--- src/rtl/mul_ucode_seq.sv ---
// Microcode multiply sequencer: Rd = Rs * zero_extend(imm) by iterative shift-and-add,
// returning the low DATA_W bits through a register-file write-back handshake.
module mul_ucode_seq #(
  parameter int unsigned DATA_W = 32,
  parameter int unsigned IMM_W  = 16,
  parameter int unsigned REG_AW = 4
) (
  input  logic              clk,
  input  logic              rst,
  input  logic              mul_trigger,
  input  logic [REG_AW-1:0] dest_reg,
  input  logic [REG_AW-1:0] src_reg,
  input  logic [IMM_W-1:0]  imm,
  input  logic [DATA_W-1:0] src_data,
  input  logic              flush,
  input  logic              wb_ready,
  output logic              stall,
  output logic              busy,
  output logic              wb_valid,
  output logic [REG_AW-1:0] wb_reg,
  output logic [DATA_W-1:0] wb_data,
  output logic              done
);

  localparam int unsigned CNT_W = $clog2(IMM_W) + 1;

  typedef enum logic [1:0] {
    IDLE,
    RUN,
    WB
  } state_t;

  state_t             state;
  logic [DATA_W-1:0]  acc;
  logic [DATA_W-1:0]  mcand;
  logic [IMM_W-1:0]   mplier;
  logic [CNT_W-1:0]   count;
  logic [REG_AW-1:0]  dbg_src_reg;
  logic               unused_dbg;

  logic [DATA_W-1:0]  acc_next;
  logic [IMM_W-1:0]   mplier_next;
  logic               run_last;

  always_comb begin
    acc_next    = acc;
    mplier_next = mplier >> 1;
    run_last    = 1'b0;
    if (mplier[0]) begin
      acc_next = acc + mcand;
    end
    // Early exit once no multiplier bits remain; count bounds the worst case.
    if ((mplier_next == '0) || (count == CNT_W'(IMM_W - 1))) begin
      run_last = 1'b1;
    end
  end

  always_ff @(posedge clk) begin
    if (rst) begin
      state       <= IDLE;
      acc         <= '0;
      mcand       <= '0;
      mplier      <= '0;
      count       <= '0;
      wb_valid    <= 1'b0;
      wb_reg      <= '0;
      wb_data     <= '0;
      dbg_src_reg <= '0;
    end else if (flush) begin
      state    <= IDLE;
      wb_valid <= 1'b0;
    end else begin
      case (state)
        IDLE: begin
          if (mul_trigger) begin
            mcand       <= src_data;
            mplier      <= imm;
            wb_reg      <= dest_reg;
            dbg_src_reg <= src_reg;
            acc         <= '0;
            count       <= '0;
            state       <= RUN;
          end
        end
        RUN: begin
          acc    <= acc_next;
          mcand  <= mcand << 1;
          mplier <= mplier_next;
          count  <= count + CNT_W'(1);
          if (run_last) begin
            wb_valid <= 1'b1;
            wb_data  <= acc_next;
            state    <= WB;
          end
        end
        WB: begin
          if (wb_ready) begin
            wb_valid <= 1'b0;
            state    <= IDLE;
          end
        end
        default: state <= IDLE;
      endcase
    end
  end

  assign stall = (state != IDLE);
  assign busy  = (state != IDLE);

  // done must coincide with the handshake cycle itself, so it is decoded rather
  // than registered; a coincident flush or reset suppresses the write.
  assign done = wb_valid & wb_ready & ~flush & ~rst;

  assign unused_dbg = ^dbg_src_reg;

endmodule

--- config.mk ---
export PLATFORM = asap7
export DESIGN_NAME = mul_ucode_seq
export DESIGN_NICKNAME = d
export VERILOG_FILES = /design/src/rtl/mul_ucode_seq.sv
export SDC_FILE = /design/constraint.sdc
export NUM_CORES = 1
export LEC_CHECK = 0
export BUFFER_PORTS_ARGS = -buffer_cell BUFx2_ASAP7_75t_R
export CAP_MARGIN = 20
export CORE_MARGIN = 1
export CORE_UTILIZATION = 55
export CORNER = TC
export DETAILED_ROUTE_END_ITERATION = 10
export GPL_TIMING_DRIVEN = 0
export PLACE_DENSITY = 0.76
export SYNTH_ARGS = -nofsm -noshare
export SYNTH_HDL_FRONTEND = slang
export SYNTH_SLANG_ARGS = --single-unit
--- constraint.sdc ---
# times in ps, capacitances in fF
create_clock -name clk -period 670 [get_ports clk]
set_clock_uncertainty 15 [all_clocks]
set_input_delay 100.5 -clock clk [delete_from_list [all_inputs] [get_ports clk]]
set_output_delay 100.5 -clock clk [all_outputs]
set_load 5 [all_outputs]
======== After elaboration in Yosys (flattened, before gate mapping) ========
Index checks and enable logic that the tools add are counted.
storage, ports and cells
  output and inout bits ................... 40
  input port bits ......................... 61
  bits in registers ....................... 124
cells by class
  bitwise logic cells ..................... 5
  mux-type cells .......................... 17
  eq/ne operators ......................... 6
  add/sub/neg operators ................... 2
  reduce and logical (&&, ||, !) cells .... 12
operators by type and width
  cell                 count
  $pmux 32 s2          2
  $mux 32              3
  $add 32x32->32       1
  $pmux 16 s2          1
  $logic_not 16->1     1
  $mux 16              1
  $reduce_and 3->1     5
  $pmux 5 s2           1
  $mux 2               3
  $ne 2x2->1 const B   3
  $pmux 2 s3           1
  $reduce_bool 2->1    3
  $add 5x1->5 const B  1
  $eq 5x4->1 const B   1
  $mux 5               1
  $and 1x1->1          3
  $mux 1               3
  $eq 2x1->1 const B   1
  $eq 2x2->1 const B   1
  $logic_not 2->1      1
  $not 1->1            2
  $pmux 1 s2           1
  $reduce_or 2->1      1
  $logic_or 1x1->1     1

======== Depth between registers and ports, before layout ========
Gate-level depths: netlist (run 1).
  depth after elaboration ................. 5
  gate-level depth with buffers ........... 11

======== Worst setup path before layout (run 1) ========
No wires, ideal clock.
  path kind ............................... register -> register
  from .................................... reg mcand[0]
  to ...................................... reg acc[26]
  path buffers ............................ 1
  stages on the path, launching flop included .. 12
  setup slack ............................. 235.1 ps
  setup time .............................. 20.4 ps
  data arrival time ....................... 399.5 ps
  required time ........................... 634.6 ps
  period minus slack after synthesis ...... 434.9 ps
  cells stage by stage .................... DFFHQNx1 NOR2x1 FAx1 MAJx2 OA211x2 BUFx6f OR4x1 AO21x1 OA211x2 XOR2x2 AND5x1 AO221x1
on the way
  cells in the longest elaborated chain, start to end .. 3
ends and longest elaborated chain
  what                    RTL line  RTL
  from (decl)             35        logic [DATA_W-1:0] mcand;
  from (signal assigned)  76        mcand <= src_data;
  from (signal assigned)  87        mcand <= mcand << 1;
  $add 32x32->32          50        acc_next = acc + mcand;
  $mux 32                 49        if (mplier[0]) begin
  $pmux 32 s2             73        case (state)
  to (signal assigned)    86        acc <= acc_next;
  to (decl)               34        logic [DATA_W-1:0] acc;
Every way passes these cells.
A chain may end at the register's enable or synchronous reset.

======== Final worst setup path (run 1) ========
  from .................................... reg mcand[1]
  to ...................................... reg acc[26]
The elaborated chain is that of the path after synthesis.

==> results.yml, run 1 <==
die:
  die_width_um: 18.0
  die_h_um: 18.0
  fp.coreArea_um2: 249
  starting_density_of_the_core_pct: 56.3
  row_count: 58
  die_area_um2: 323
  ioPinCount: 101
setup_path:
  worst_ep_required_time_ps: 726
  critical_path_arrival_ps: 530
  worst-r2r-setup-slack_ps: 196
  worst_setup_path_class: "register to register"
  critPathMaxFanout: 6
  timing.critical_path.from_type: "register"
  worst_setup_path_end_kind: "register"
finish:
  multiInputGateArea_um2: 91.9
  antenna-diode-count: 0
  register_area_um2: 36.2
  layout-drive-gt1-share_pct: 44.9
  final_core_area_utilization_pct: 63.3
  fillers: 1359
  reg.largest.list: "acc: 32 flops, mcand: 32 flops, wb_data: 32 flops"
  finish.net_count: 1288
  syn_to_final_growth_pct: 12.4
drt:
  routed_wire_length_per_instance_um: 2.46
  route.detailed.drc: 0
  vias_per_cell: 8.21
  wl_um: 3330
  detailedRoute.firstPassIterationCount: 4
  initialDrtViolationCount: 312
  vias: 11100
  antenna_violating_nets_post_route: 0
global_routing:
  grt_first_pass_wirelength_um: 5100
  grtUsageTotal_pct: 12.3
  gr-total-overflow: 0
  maximum_number_of_pins_on_one_net_before_global_route_repair: 17
  grt_pass1_vias: 9974
timing:
  max-slew-margin-rel_pct: 71.8
  setup_viol: 0
  final-hold-violation-count: 0
  timing.setup.tns_ps: 0
  max_freq_ghz: 2.11
  final_max_slew_viol_count: 0
  rsz0062_at_grt: "false"
  final_period_minus_worst_setup_slack_ps: 474
  worst_pin_slew_ps: 90.3
  layout_worst_path_cycle_share_pct: 70.7
yosys:
  synth.most_common_cell: "DFFHQNx1"
  syn-instance-count: 1112
  syn_nets: 1174
  yosysSeqAreaShare_pct: 25.8
  ys_warn_count: 1
  area_leader_netlist: "DFFHQNx1"
  synth_cell_types: 45
  synth-async-reset-ratio_pct: 0
  yosys_most_used_dff: "DFFHQNx1"
  commonest_cells_post_synth: "DFFHQNx1 (124), NAND2x1 (102), OA211x2 (99)"
  synth_seq_cells: 124
  post_synth.cell_area_avg_um2: 0.126
  post-synth-top-area-fraction_pct: 25.8
  post_synth_instance_area_um2: 140
  synth_area_leaders: "DFFHQNx1 (26%), OA211x2 (8.2%), AOI211x1 (6.7%)"
status:
  outcome: "finished clean"
clocking:
  clk_latency_ps: 86
  clock_pin_slew_worst_setup_and_hold_paths_ps: 18
  cts_resized: 0
  cts_buffer_depth: 2
  holdBufCountCts: 0
  htree_num_levels: 4
  cts_tree: "built"
  cts_sinks: 124
  post_cts_setup_repair_bufs: 0
  cts_root_buffer: "BUFx4"
  cts_inserted_buffers: 17
hold_path:
  worstHoldPathType: "input pin to register"
placed_design:
  dp_hpwl_um: 2540
  io_buffer_count: 95
  finalWeightedCongestion: 0.641
power:
  ir_drop_mv: 1.63
  power_per_cell_area_nw_per_um2: 3720
  power.static_leakage_nw: 147
run:
  max_cap_violation_count: 0
-- final timing paths --
| path | end | startpoint | depth (start not counted) |
|---|---|---|---|
| setup / recovery | acc[26]$_SDFFE_PP0P_ | mcand[1]$_SDFFE_PP0P_ | 11 |
| hold / removal | wb_valid$_SDFFE_PP0P_ | wb_ready | 3 |
| setup reg to reg | acc[26]$_SDFFE_PP0P_ | mcand[1]$_SDFFE_PP0P_ | 11 |
| hold reg to reg | wb_data[0]$_SDFFE_PP0P_ | wb_data[0]$_SDFFE_PP0P_ | 1 |
-- worst max-delay path: stages (launching register included) --
cell and delay [ps]:
DFFHQNx1 67, INVx1 24, FAx1 32, MAJx2 38
OA211x2 34, BUFx6f 21, OR4x1 52, AO21x1 33
OA211x2 39, XOR2x2 38, AND5x1 41, AO221x1 22
-- cells in the final DEF, fill, tap and decap left out, types with 14 or more instances in the layout --
master / count
BUFx2: 190
DFFHQNx1: 124
NAND2x1: 102
OA211x2: 99
INVx1: 79
AOI211x1: 54
NOR2x1: 53
AND3x1: 51
AND2x2: 48
XNOR2x2: 43
AO21x1: 33
AND4x1: 31
AO221x1: 31
XOR2x2: 30
OR3x1: 30
OR2x2: 28
OA21x2: 27
OAI21x1: 20
OR4x1: 17
BUFx10: 16
BUFx3: 15
OAI22x1: 14
MAJx2: 14
-- report_power, final --
part           total (W)  switching [W]  internal, W
logic           0.000103      0.0000586    0.0000438
clock network   0.000249       0.000126     0.000123
registers       0.000235     0.00000606     0.000229
total           0.000587       0.000191     0.000396
-- stage by stage --
stage | cell area, um^2 | hold slack (ps) | power (W) | setup slack (ps) | instances
5_1_grt | 158 | 26.1 | 0.000599 | 189 | 1355
3_5_place_dp | 151 | 43.2 | 0.000344 | 203 | 1323
4_1_cts | 158 | 28.7 | 0.000587 | 200 | 1355
3_3_place_gp | 151 | 43.4 | 0.000343 | 205 | 1323
6_report | 158 | 30.3 | 0.000587 | 196 | 1355
2_1_floorplan | 140 | 41.2 | 0.000324 | 235 | 1112
-- cell families after synthesis --
kind of cell | synth area share [%]
AOI/OAI and AO/OA | 30.1
xor gates and xnor gates | 8.84
adders and majority gates | 1.45
buffers and inverters | 8.80
DFF | 25.8
and+or+nand+nor | 25.1
-- layer usage --
metal | wire length (um) | up-vias | track usage (%)
M7 | 0 | - | 0
M6 | 4 | 0 | 0
M5 | 123 | 4 | 3.57
M4 | 336 | 113 | 2.88
M3 | 1670 | 746 | 25.8
M2 | 1200 | 6051 | 27.5
M1 | - | 4214 | -
-- final cells by class --
cell class / count / area share [%]
Multi-Input combinational cell: 794 / 58.2
Sequential cell: 124 / 22.9
Buffer: 115 / 5.64
Timing Repair Buffer: 95 / 4.39
Clock inverter: 15 / 2.37
Inverter: 79 / 2.19
Tap cell: 116 / 2.14
Clock buffer: 17 / 2.13
No activity file was read; power rests on OpenSTA's default activity.
==> run 2, diff against run 1 <==
--- a/config.mk
+++ b/config.mk
@@ -5,6 +5,7 @@
 export SDC_FILE = /design/constraint.sdc
 export NUM_CORES = 1
 export LEC_CHECK = 0
+export ABC_AREA = 1
 export BUFFER_PORTS_ARGS = -buffer_cell BUFx2_ASAP7_75t_R
 export CAP_MARGIN = 20
 export CORE_MARGIN = 1
==> constraint.sdc (replaced) <==
# times in ps, capacitances in fF
create_clock -name clk -period 480 [get_ports clk]
set_clock_uncertainty 15 [all_clocks]
set_input_delay 72 -clock clk [delete_from_list [all_inputs] [get_ports clk]]
set_output_delay 72 -clock clk [all_outputs]
set_load 5 [all_outputs]
==> results.yml, run 2 <==
status:
  outcome: "finished clean"
die:
  die_h_um: 18.0
  die_area_um2: 324
  row_count: 58
  ioPinCount: 101
  die_width_um: 18.0
  fp.coreArea_um2: 249
  starting_density_of_the_core_pct: 56.5
yosys:
  synth_seq_cells: 124
  synthXorXnorAreaFrac_pct: 6.18
  synth_comb_area_leader: "compound AO/OA/AOI/OAI gates"
  commonest_cells_post_synth: "AOI21x1 (173), NOR2x1 (141), INVx1 (140)"
  synth_cell_types: 39
  post_synth_instance_area_um2: 141
  yosysSeqAreaShare_pct: 25.7
  post-synth-top-area-fraction_pct: 25.7
  yosys_most_used_dff: "DFFHQNx1"
  area_leader_netlist: "DFFHQNx1"
  syn-instance-count: 1219
  synth.most_common_cell: "AOI21x1"
  ys_warn_count: 1
  synth-simple-area-share_pct: 24.5
  syn_nets: 1281
  post_synth.cell_area_avg_um2: 0.116
  synth-compound-area-share_pct: 34.5
  synth-async-reset-ratio_pct: 0
  synth_area_leaders: "DFFHQNx1 (26%), AOI21x1 (14%), NOR2x1 (8.8%)"
  adder_cell_fraction_of_synth_area_pct: 0.145
global_routing:
  grtUsageTotal_pct: 11.9
  maximum_number_of_pins_on_one_net_before_global_route_repair: 17
  grt_pass1_vias: 9652
  gr-total-overflow: 0
  grt_first_pass_wirelength_um: 4890
clocking:
  cts_sinks: 124
  cts_root_buffer: "BUFx4"
  htree_num_levels: 4
  cts_tree: "built"
  cts_inserted_buffers: 17
  cts_buffer_depth: 2
  clk_latency_ps: 85
  clock_pin_slew_worst_setup_and_hold_paths_ps: 19
setup_path:
  critical_path_arrival_ps: 458
  critical_path.max_stage_delay_ps: 76
  worst_setup_path_class: "register to register"
  worst_setup_path_end_kind: "register"
  crit_slowest_cell: "DFFHQNx1"
  path_common_cell: "AOI21x1"
  critPathMaxFanout: 6
  worst_ep_required_time_ps: 535
  crit_chain: "INVx1 -> FAx1 -> INVx1 -> NAND2x2 -> OAI21x1 -> AOI21x1 -> NOR2x1 -> OR3x1 -> AOI21x1 -> NOR2x1 -> AOI21x1"
  timing.critical_path.from_type: "register"
  worst-r2r-setup-slack_ps: 77
finish:
  mostFrequentLayoutCells: "AOI21x1 (173), BUFx2 (148), NOR2x1 (141)"
  final_cell_count_no_fill: 1466
  fillers: 1374
  reg.largest.list: "acc: 32 flops, mcand: 32 flops, wb_data: 32 flops"
  mostFrequentLayoutCell: "AOI21x1"
  multiInputGateArea_um2: 92.0
  layout-drive-gt1-share_pct: 30.7
  finish.net_count: 1399
  syn_to_final_growth_pct: 12.2
  register_area_um2: 36.2
  layout.cell_area.non_filler_um2: 158
  antenna-diode-count: 0
timing:
  timing.setup.tns_ps: 0
  final_period_minus_worst_setup_slack_ps: 403
  max_freq_ghz: 2.48
  max-slew-margin-rel_pct: 66.6
  layout_worst_path_cycle_share_pct: 84.0
  rsz0062_at_grt: "false"
  final_max_slew_viol_count: 0
  worst_pin_slew_ps: 107
  setup_viol: 0
  final-hold-violation-count: 0
drt:
  antenna_violating_nets_post_route: 0
  initialDrtViolationCount: 126
  route.detailed.drc: 0
  vias_per_cell: 7.17
  routed_wire_length_per_instance_um: 2.15
  wl_um: 3150
  detailedRoute.firstPassIterationCount: 3
  vias: 10500
hold_path:
  worstHoldPathType: "input pin to register"
placed_design:
  place_area_um2: 151
  post-place-cells: 1430
  dp_hpwl_um: 2510
  io_buffer_count: 95
  finalWeightedCongestion: 0.636
run:
  max_cap_violation_count: 0
power:
  ir_drop_mv: 3.11
  power_per_cell_area_nw_per_um2: 5360
  power.static_leakage_nw: 145
==> run 2: changes by cell type after synthesis, moves of 61 or more <==
| cell | before | now |
|---|---|---|
| AO21x1 | 33 | 96 |
| AOI21x1 | 6 | 173 |
| INVx1 | 79 | 140 |
| NOR2x1 | 53 | 141 |
| OA211x2 | 99 | 5 |
| OAI21x1 | 20 | 86 |
==> run 2: logic make-up (layout without fill, tap and decap cells) <==
kind of cell	after synthesis	after routing
xor gates and xnor gates	54	54
buffers and inverters	221	352
adders and majority gates	1	1
DFF	124	124
AOI/OAI and AO/OA	448	448
and+or+nand+nor	371	371
==> run 2: worst paths after layout <==
check,depth (start not counted),startpoint,to
setup / recovery,11,mcand[1]$_SDFFE_PP0P_,wb_data[16]$_SDFFE_PP0P_
setup reg to reg,11,mcand[1]$_SDFFE_PP0P_,wb_data[16]$_SDFFE_PP0P_
hold / removal,4,imm[9],mplier[9]$_SDFFE_PP0P_
hold reg to reg,1,count[2]$_SDFFE_PP0P_,count[2]$_SDFFE_PP0P_
==> run 2: through the flow <==
| stage | util (%) | worst slack (ps) | total power (W) | hold slack (ps) |
|---|---|---|---|---|
| detailed placement | 60.6 | 80.0 | 0.000487 | 44.2 |
| finish | 63.3 | 77.0 | 0.000847 | 9.68 |
| global placement | 60.6 | 81.8 | 0.000486 | 43.2 |
| global route | 63.3 | 64.1 | 0.000865 | 3.56 |
| floorplan | - | 120 | 0.000460 | 41.3 |
| CTS | 63.3 | 80.0 | 0.000848 | 7.42 |
==> run 2: per-layer routing <==
metal | routed length (um) | vias up | track usage, %
M4 | 278 | 62 | 2.18
M3 | 1590 | 551 | 25.1
M2 | 1220 | 5726 | 28.2
M1 | - | 4177 | -
M7 | 0 | - | 0
M6 | 0 | 0 | 0
M5 | 60 | 0 | 2.16
==> run 2: power breakdown <==
part / leakage (nW) / switching, W / total (W) / internal [W]
Sequential: 27.5 / 0.0000105 / 0.000331 / 0.000321
Combinational: 109 / 0.0000846 / 0.000147 / 0.0000625
Clock: 8.36 / 0.000160 / 0.000368 / 0.000208
Total: 145 / 0.000255 / 0.000847 / 0.000591
==> run 2: critical path: cells and delay by family, from the launching register on <==
| family | cells | cell delay [ps] |
|---|---|---|
| AOI/OAI and AO/OA | 4 | 92 |
| adders and majority gates | 1 | 31 |
| buffers and inverters | 2 | 60 |
| DFF | 1 | 76 |
| and+or+nand+nor | 4 | 111 |
==> run 2: layout make-up <==
type	instances	share of cell area (%)
multi-input cells	874	58.2
clock inverters	12	1.40
inverters	145	4.07
well taps	116	2.14
plain buffers	76	3.98
repair buffers	99	4.57
clock buffers	20	2.76
flip-flops and latches	124	22.9
==> run 2: timing repair <==
action / in CTS / in global routing
gates resized for setup: 0 / 0
setup buffers: 0 / 0
endpoints found under the hold margin: 4 / 0
hold buffers: 4 / 0
==> run 3, diff against run 2 <==
--- a/config.mk
+++ b/config.mk
@@ -13,7 +13,7 @@
 export CORNER = TC
 export DETAILED_ROUTE_END_ITERATION = 10
 export GPL_TIMING_DRIVEN = 0
-export PLACE_DENSITY = 0.76
+export PLACE_DENSITY = 0.79
 export SYNTH_ARGS = -nofsm -noshare
 export SYNTH_HDL_FRONTEND = slang
 export SYNTH_SLANG_ARGS = --single-unit
==> constraint.sdc (replaced) <==
# times in ps, capacitances in fF
create_clock -name clk -period 360 [get_ports clk]
set_clock_uncertainty 15 [all_clocks]
set_input_delay 54 -clock clk [delete_from_list [all_inputs] [get_ports clk]]
set_output_delay 54 -clock clk [all_outputs]
set_load 5 [all_outputs]
==> results.yml, run 3 (same netlist as run 2, synthesis figures left out) <==
die:
  die_width_um: 18.0
  row_count: 58
  ioPinCount: 101
  starting_density_of_the_core_pct: 56.5
  die_area_um2: 324
  fp.coreArea_um2: 249
  die_h_um: 18.0
setup_path:
  worst_setup_path_end_kind: "register"
  worst_setup_path_class: "register to register"
  crit_buf_inv: 2
  worst-r2r-setup-slack_ps: 5
  ff_to_ff_path_depth: 12
  crit-reg2reg-capture: "wb_data[18]$_SDFFE_PP0P_"
  critical_path.max_stage_delay_ps: 57
  critical_path_arrival_ps: 418
  crit_slowest_cell: "DFFHQNx1"
  worst_ep_required_time_ps: 422
  crit_chain: "INVx1 -> FAx1 -> INVx1 -> NAND2x2 -> NOR2x1 -> OAI21x1 -> OAI21x1 -> AND2x2 -> OAI21x1 -> AOI21x1 -> NOR2x1 -> AOI21x1"
  critPathMaxFanout: 4
  timing.critical_path.from_type: "register"
  family_with_the_most_delay_on_the_worst_path: "compound AO/OA/AOI/OAI gates"
  timing.rr.start: "acc[1]$_SDFFE_PP0P_"
  path_common_cell: "OAI21x1"
timing:
  layout_worst_path_cycle_share_pct: 98.7
  max-slew-margin-rel_pct: 76.0
  final-hold-violation-count: 0
  final_max_slew_viol_count: 0
  final_worst_path_setup_slack_ps: 4.58
  worst_pin_slew_ps: 76.9
  rsz0062_at_grt: "true"
  setup_viol: 0
  max_freq_ghz: 2.81
  final_period_minus_worst_setup_slack_ps: 355
finish:
  finish.net_count: 1495
  antenna-diode-count: 0
  reg.largest.list: "acc: 32 flops, mcand: 32 flops, wb_data: 32 flops"
  mostFrequentLayoutCell: "BUFx2"
  syn_to_final_growth_pct: 18.1
  layout-drive-gt1-share_pct: 36.1
  mostFrequentLayoutCells: "BUFx2 (201), AOI21x1 (173), NOR2x1 (139)"
  final_cell_count_no_fill: 1562
hold_path:
  min_delay_worst_endpoint: "mcand[1]$_SDFFE_PP0P_"
  worstHoldPathType: "input pin to register"
  timing.hold.worst_path_depth: 5
  holdCritStartpoint: "src_data[1]"
clocking:
  htree_num_levels: 4
  cts_inserted_buffers: 17
  cts_tree: "built"
  cts_root_buffer: "BUFx4"
  clock_pin_slew_worst_setup_and_hold_paths_ps: 17
  cts_sinks: 124
  cts_buffer_depth: 2
  clk_latency_ps: 87
placed_design:
  finalWeightedCongestion: 0.629
  io_buffer_count: 95
  dp_slack_ps: -41.4
  dp_hpwl_um: 2500
  post-place-cells: 1430
power:
  ir_drop_mv: 4.99
  power.static_leakage_nw: 158
  power_per_cell_area_nw_per_um2: 7010
global_routing:
  maximum_number_of_pins_on_one_net_before_global_route_repair: 17
  grtUsageTotal_pct: 12.2
  grt_pass1_vias: 10300
  gr-total-overflow: 0
  grt_first_pass_wirelength_um: 5050
drt:
  vias_per_cell: 7.05
  detailedRoute.firstPassIterationCount: 3
  routed_wire_length_per_instance_um: 2.10
  antenna_violating_nets_post_route: 0
  vias: 11000
  initialDrtViolationCount: 133
  wl_m4_um: 287
  m3_length_um: 1690
  route.detailed.drc: 0
  m2Wirelength_um: 1230
  wl_um: 3270
run:
  max_cap_violation_count: 0
status:
  outcome: "finished clean"
run 3: changes by cell type in the layout (fill, tap and decap cells not counted), moves of 6 or more:
cell      delta
BUFx2       +53
DFFHQNx2     +6
BUFx3       +43
DFFHQNx1     -6
run 3: worst max path at each step:
stage | start | end | slack (ps) | depth (start not counted)
after floorplan | mcand[1]$_SDFFE_PP0P_ | acc[10]$_SDFFE_PP0P_ | 0.2 | 11
after global placement | mcand[1]$_SDFFE_PP0P_ | wb_data[16]$_SDFFE_PP0P_ | -39 | 11
after detailed placement | mcand[1]$_SDFFE_PP0P_ | wb_data[16]$_SDFFE_PP0P_ | -41 | 11
after CTS | count[1]$_SDFFE_PP0P_ | wb_data[15]$_SDFFE_PP0P_ | 0.7 | 9
after global routing | acc[0]$_SDFFE_PP0P_ | acc[10]$_SDFFE_PP0P_ | -3 | 11
final | acc[1]$_SDFFE_PP0P_ | wb_data[18]$_SDFFE_PP0P_ | 5 | 12
run 3: layer usage:
layer | track usage, % | share of wire (%) | vias up
M2 | 27.9 | 38 | 5988
M6 | 0 | 0 | 0
M3 | 26.4 | 52 | 576
M1 | - | - | 4370
M7 | 0 | 0 | -
M4 | 2.19 | 8.8 | 76
M5 | 2.20 | 1.9 | 0
run 3: repair_timing:
item	CTS	global route
setup buffers	6	37
endpoints found under the setup margin	24	36
hold buffers	57	0
gates resized for setup	2	10
endpoints found under the hold margin	57	0
pin swaps	2	12
run 3: report_power, final:
part | leakage, nW | switching (W) | total, W | internal, W
logic | 121 | 0.000119 | 0.000216 | 0.0000959
clock network | 8.76 | 0.000216 | 0.000511 | 0.000295
registers | 27.8 | 0.0000128 | 0.000440 | 0.000428
total | 158 | 0.000348 | 0.00117 | 0.000818
run 3: worst reg2reg max path: cells and delay by family, from the launching register on:
family | cells | stage delay [ps]
AO/OA/AOI/OAI | 5 | 110
adder cells (fa/ha/maj) | 1 | 27
buffers and inverters | 2 | 46
flip-flops | 1 | 57
AND/OR/NAND/NOR | 4 | 93
run 3: cell type report:
class | instances | area [um^2]
multi-input cells | 874 | 92.2
fillers | 1350 | 83.1
flip-flops and latches | 124 | 36.2
repair buffers | 195 | 14.8
inverters | 145 | 6.46
plain buffers | 76 | 6.28
clock buffers | 21 | 4.65
well taps | 116 | 3.38
clock inverters | 11 | 2.30
run 3: stage by stage:
step / setup TNS, ps / power [W] / hold slack, ps / utilization [%] / cell area [um^2]
finish: 0 / 0.00117 / 6.16 / 66.7 / 166
global route: -9.57 / 0.00119 / 2.69 / 66.7 / 166
CTS: 0 / 0.00116 / 4.96 / 65.3 / 163
global placement: -611 / 0.000648 / 43.3 / 60.6 / 151
detailed placement: -637 / 0.000650 / 43.5 / 60.6 / 151
floorplan: 0 / 0.000614 / 41.3 / - / 141
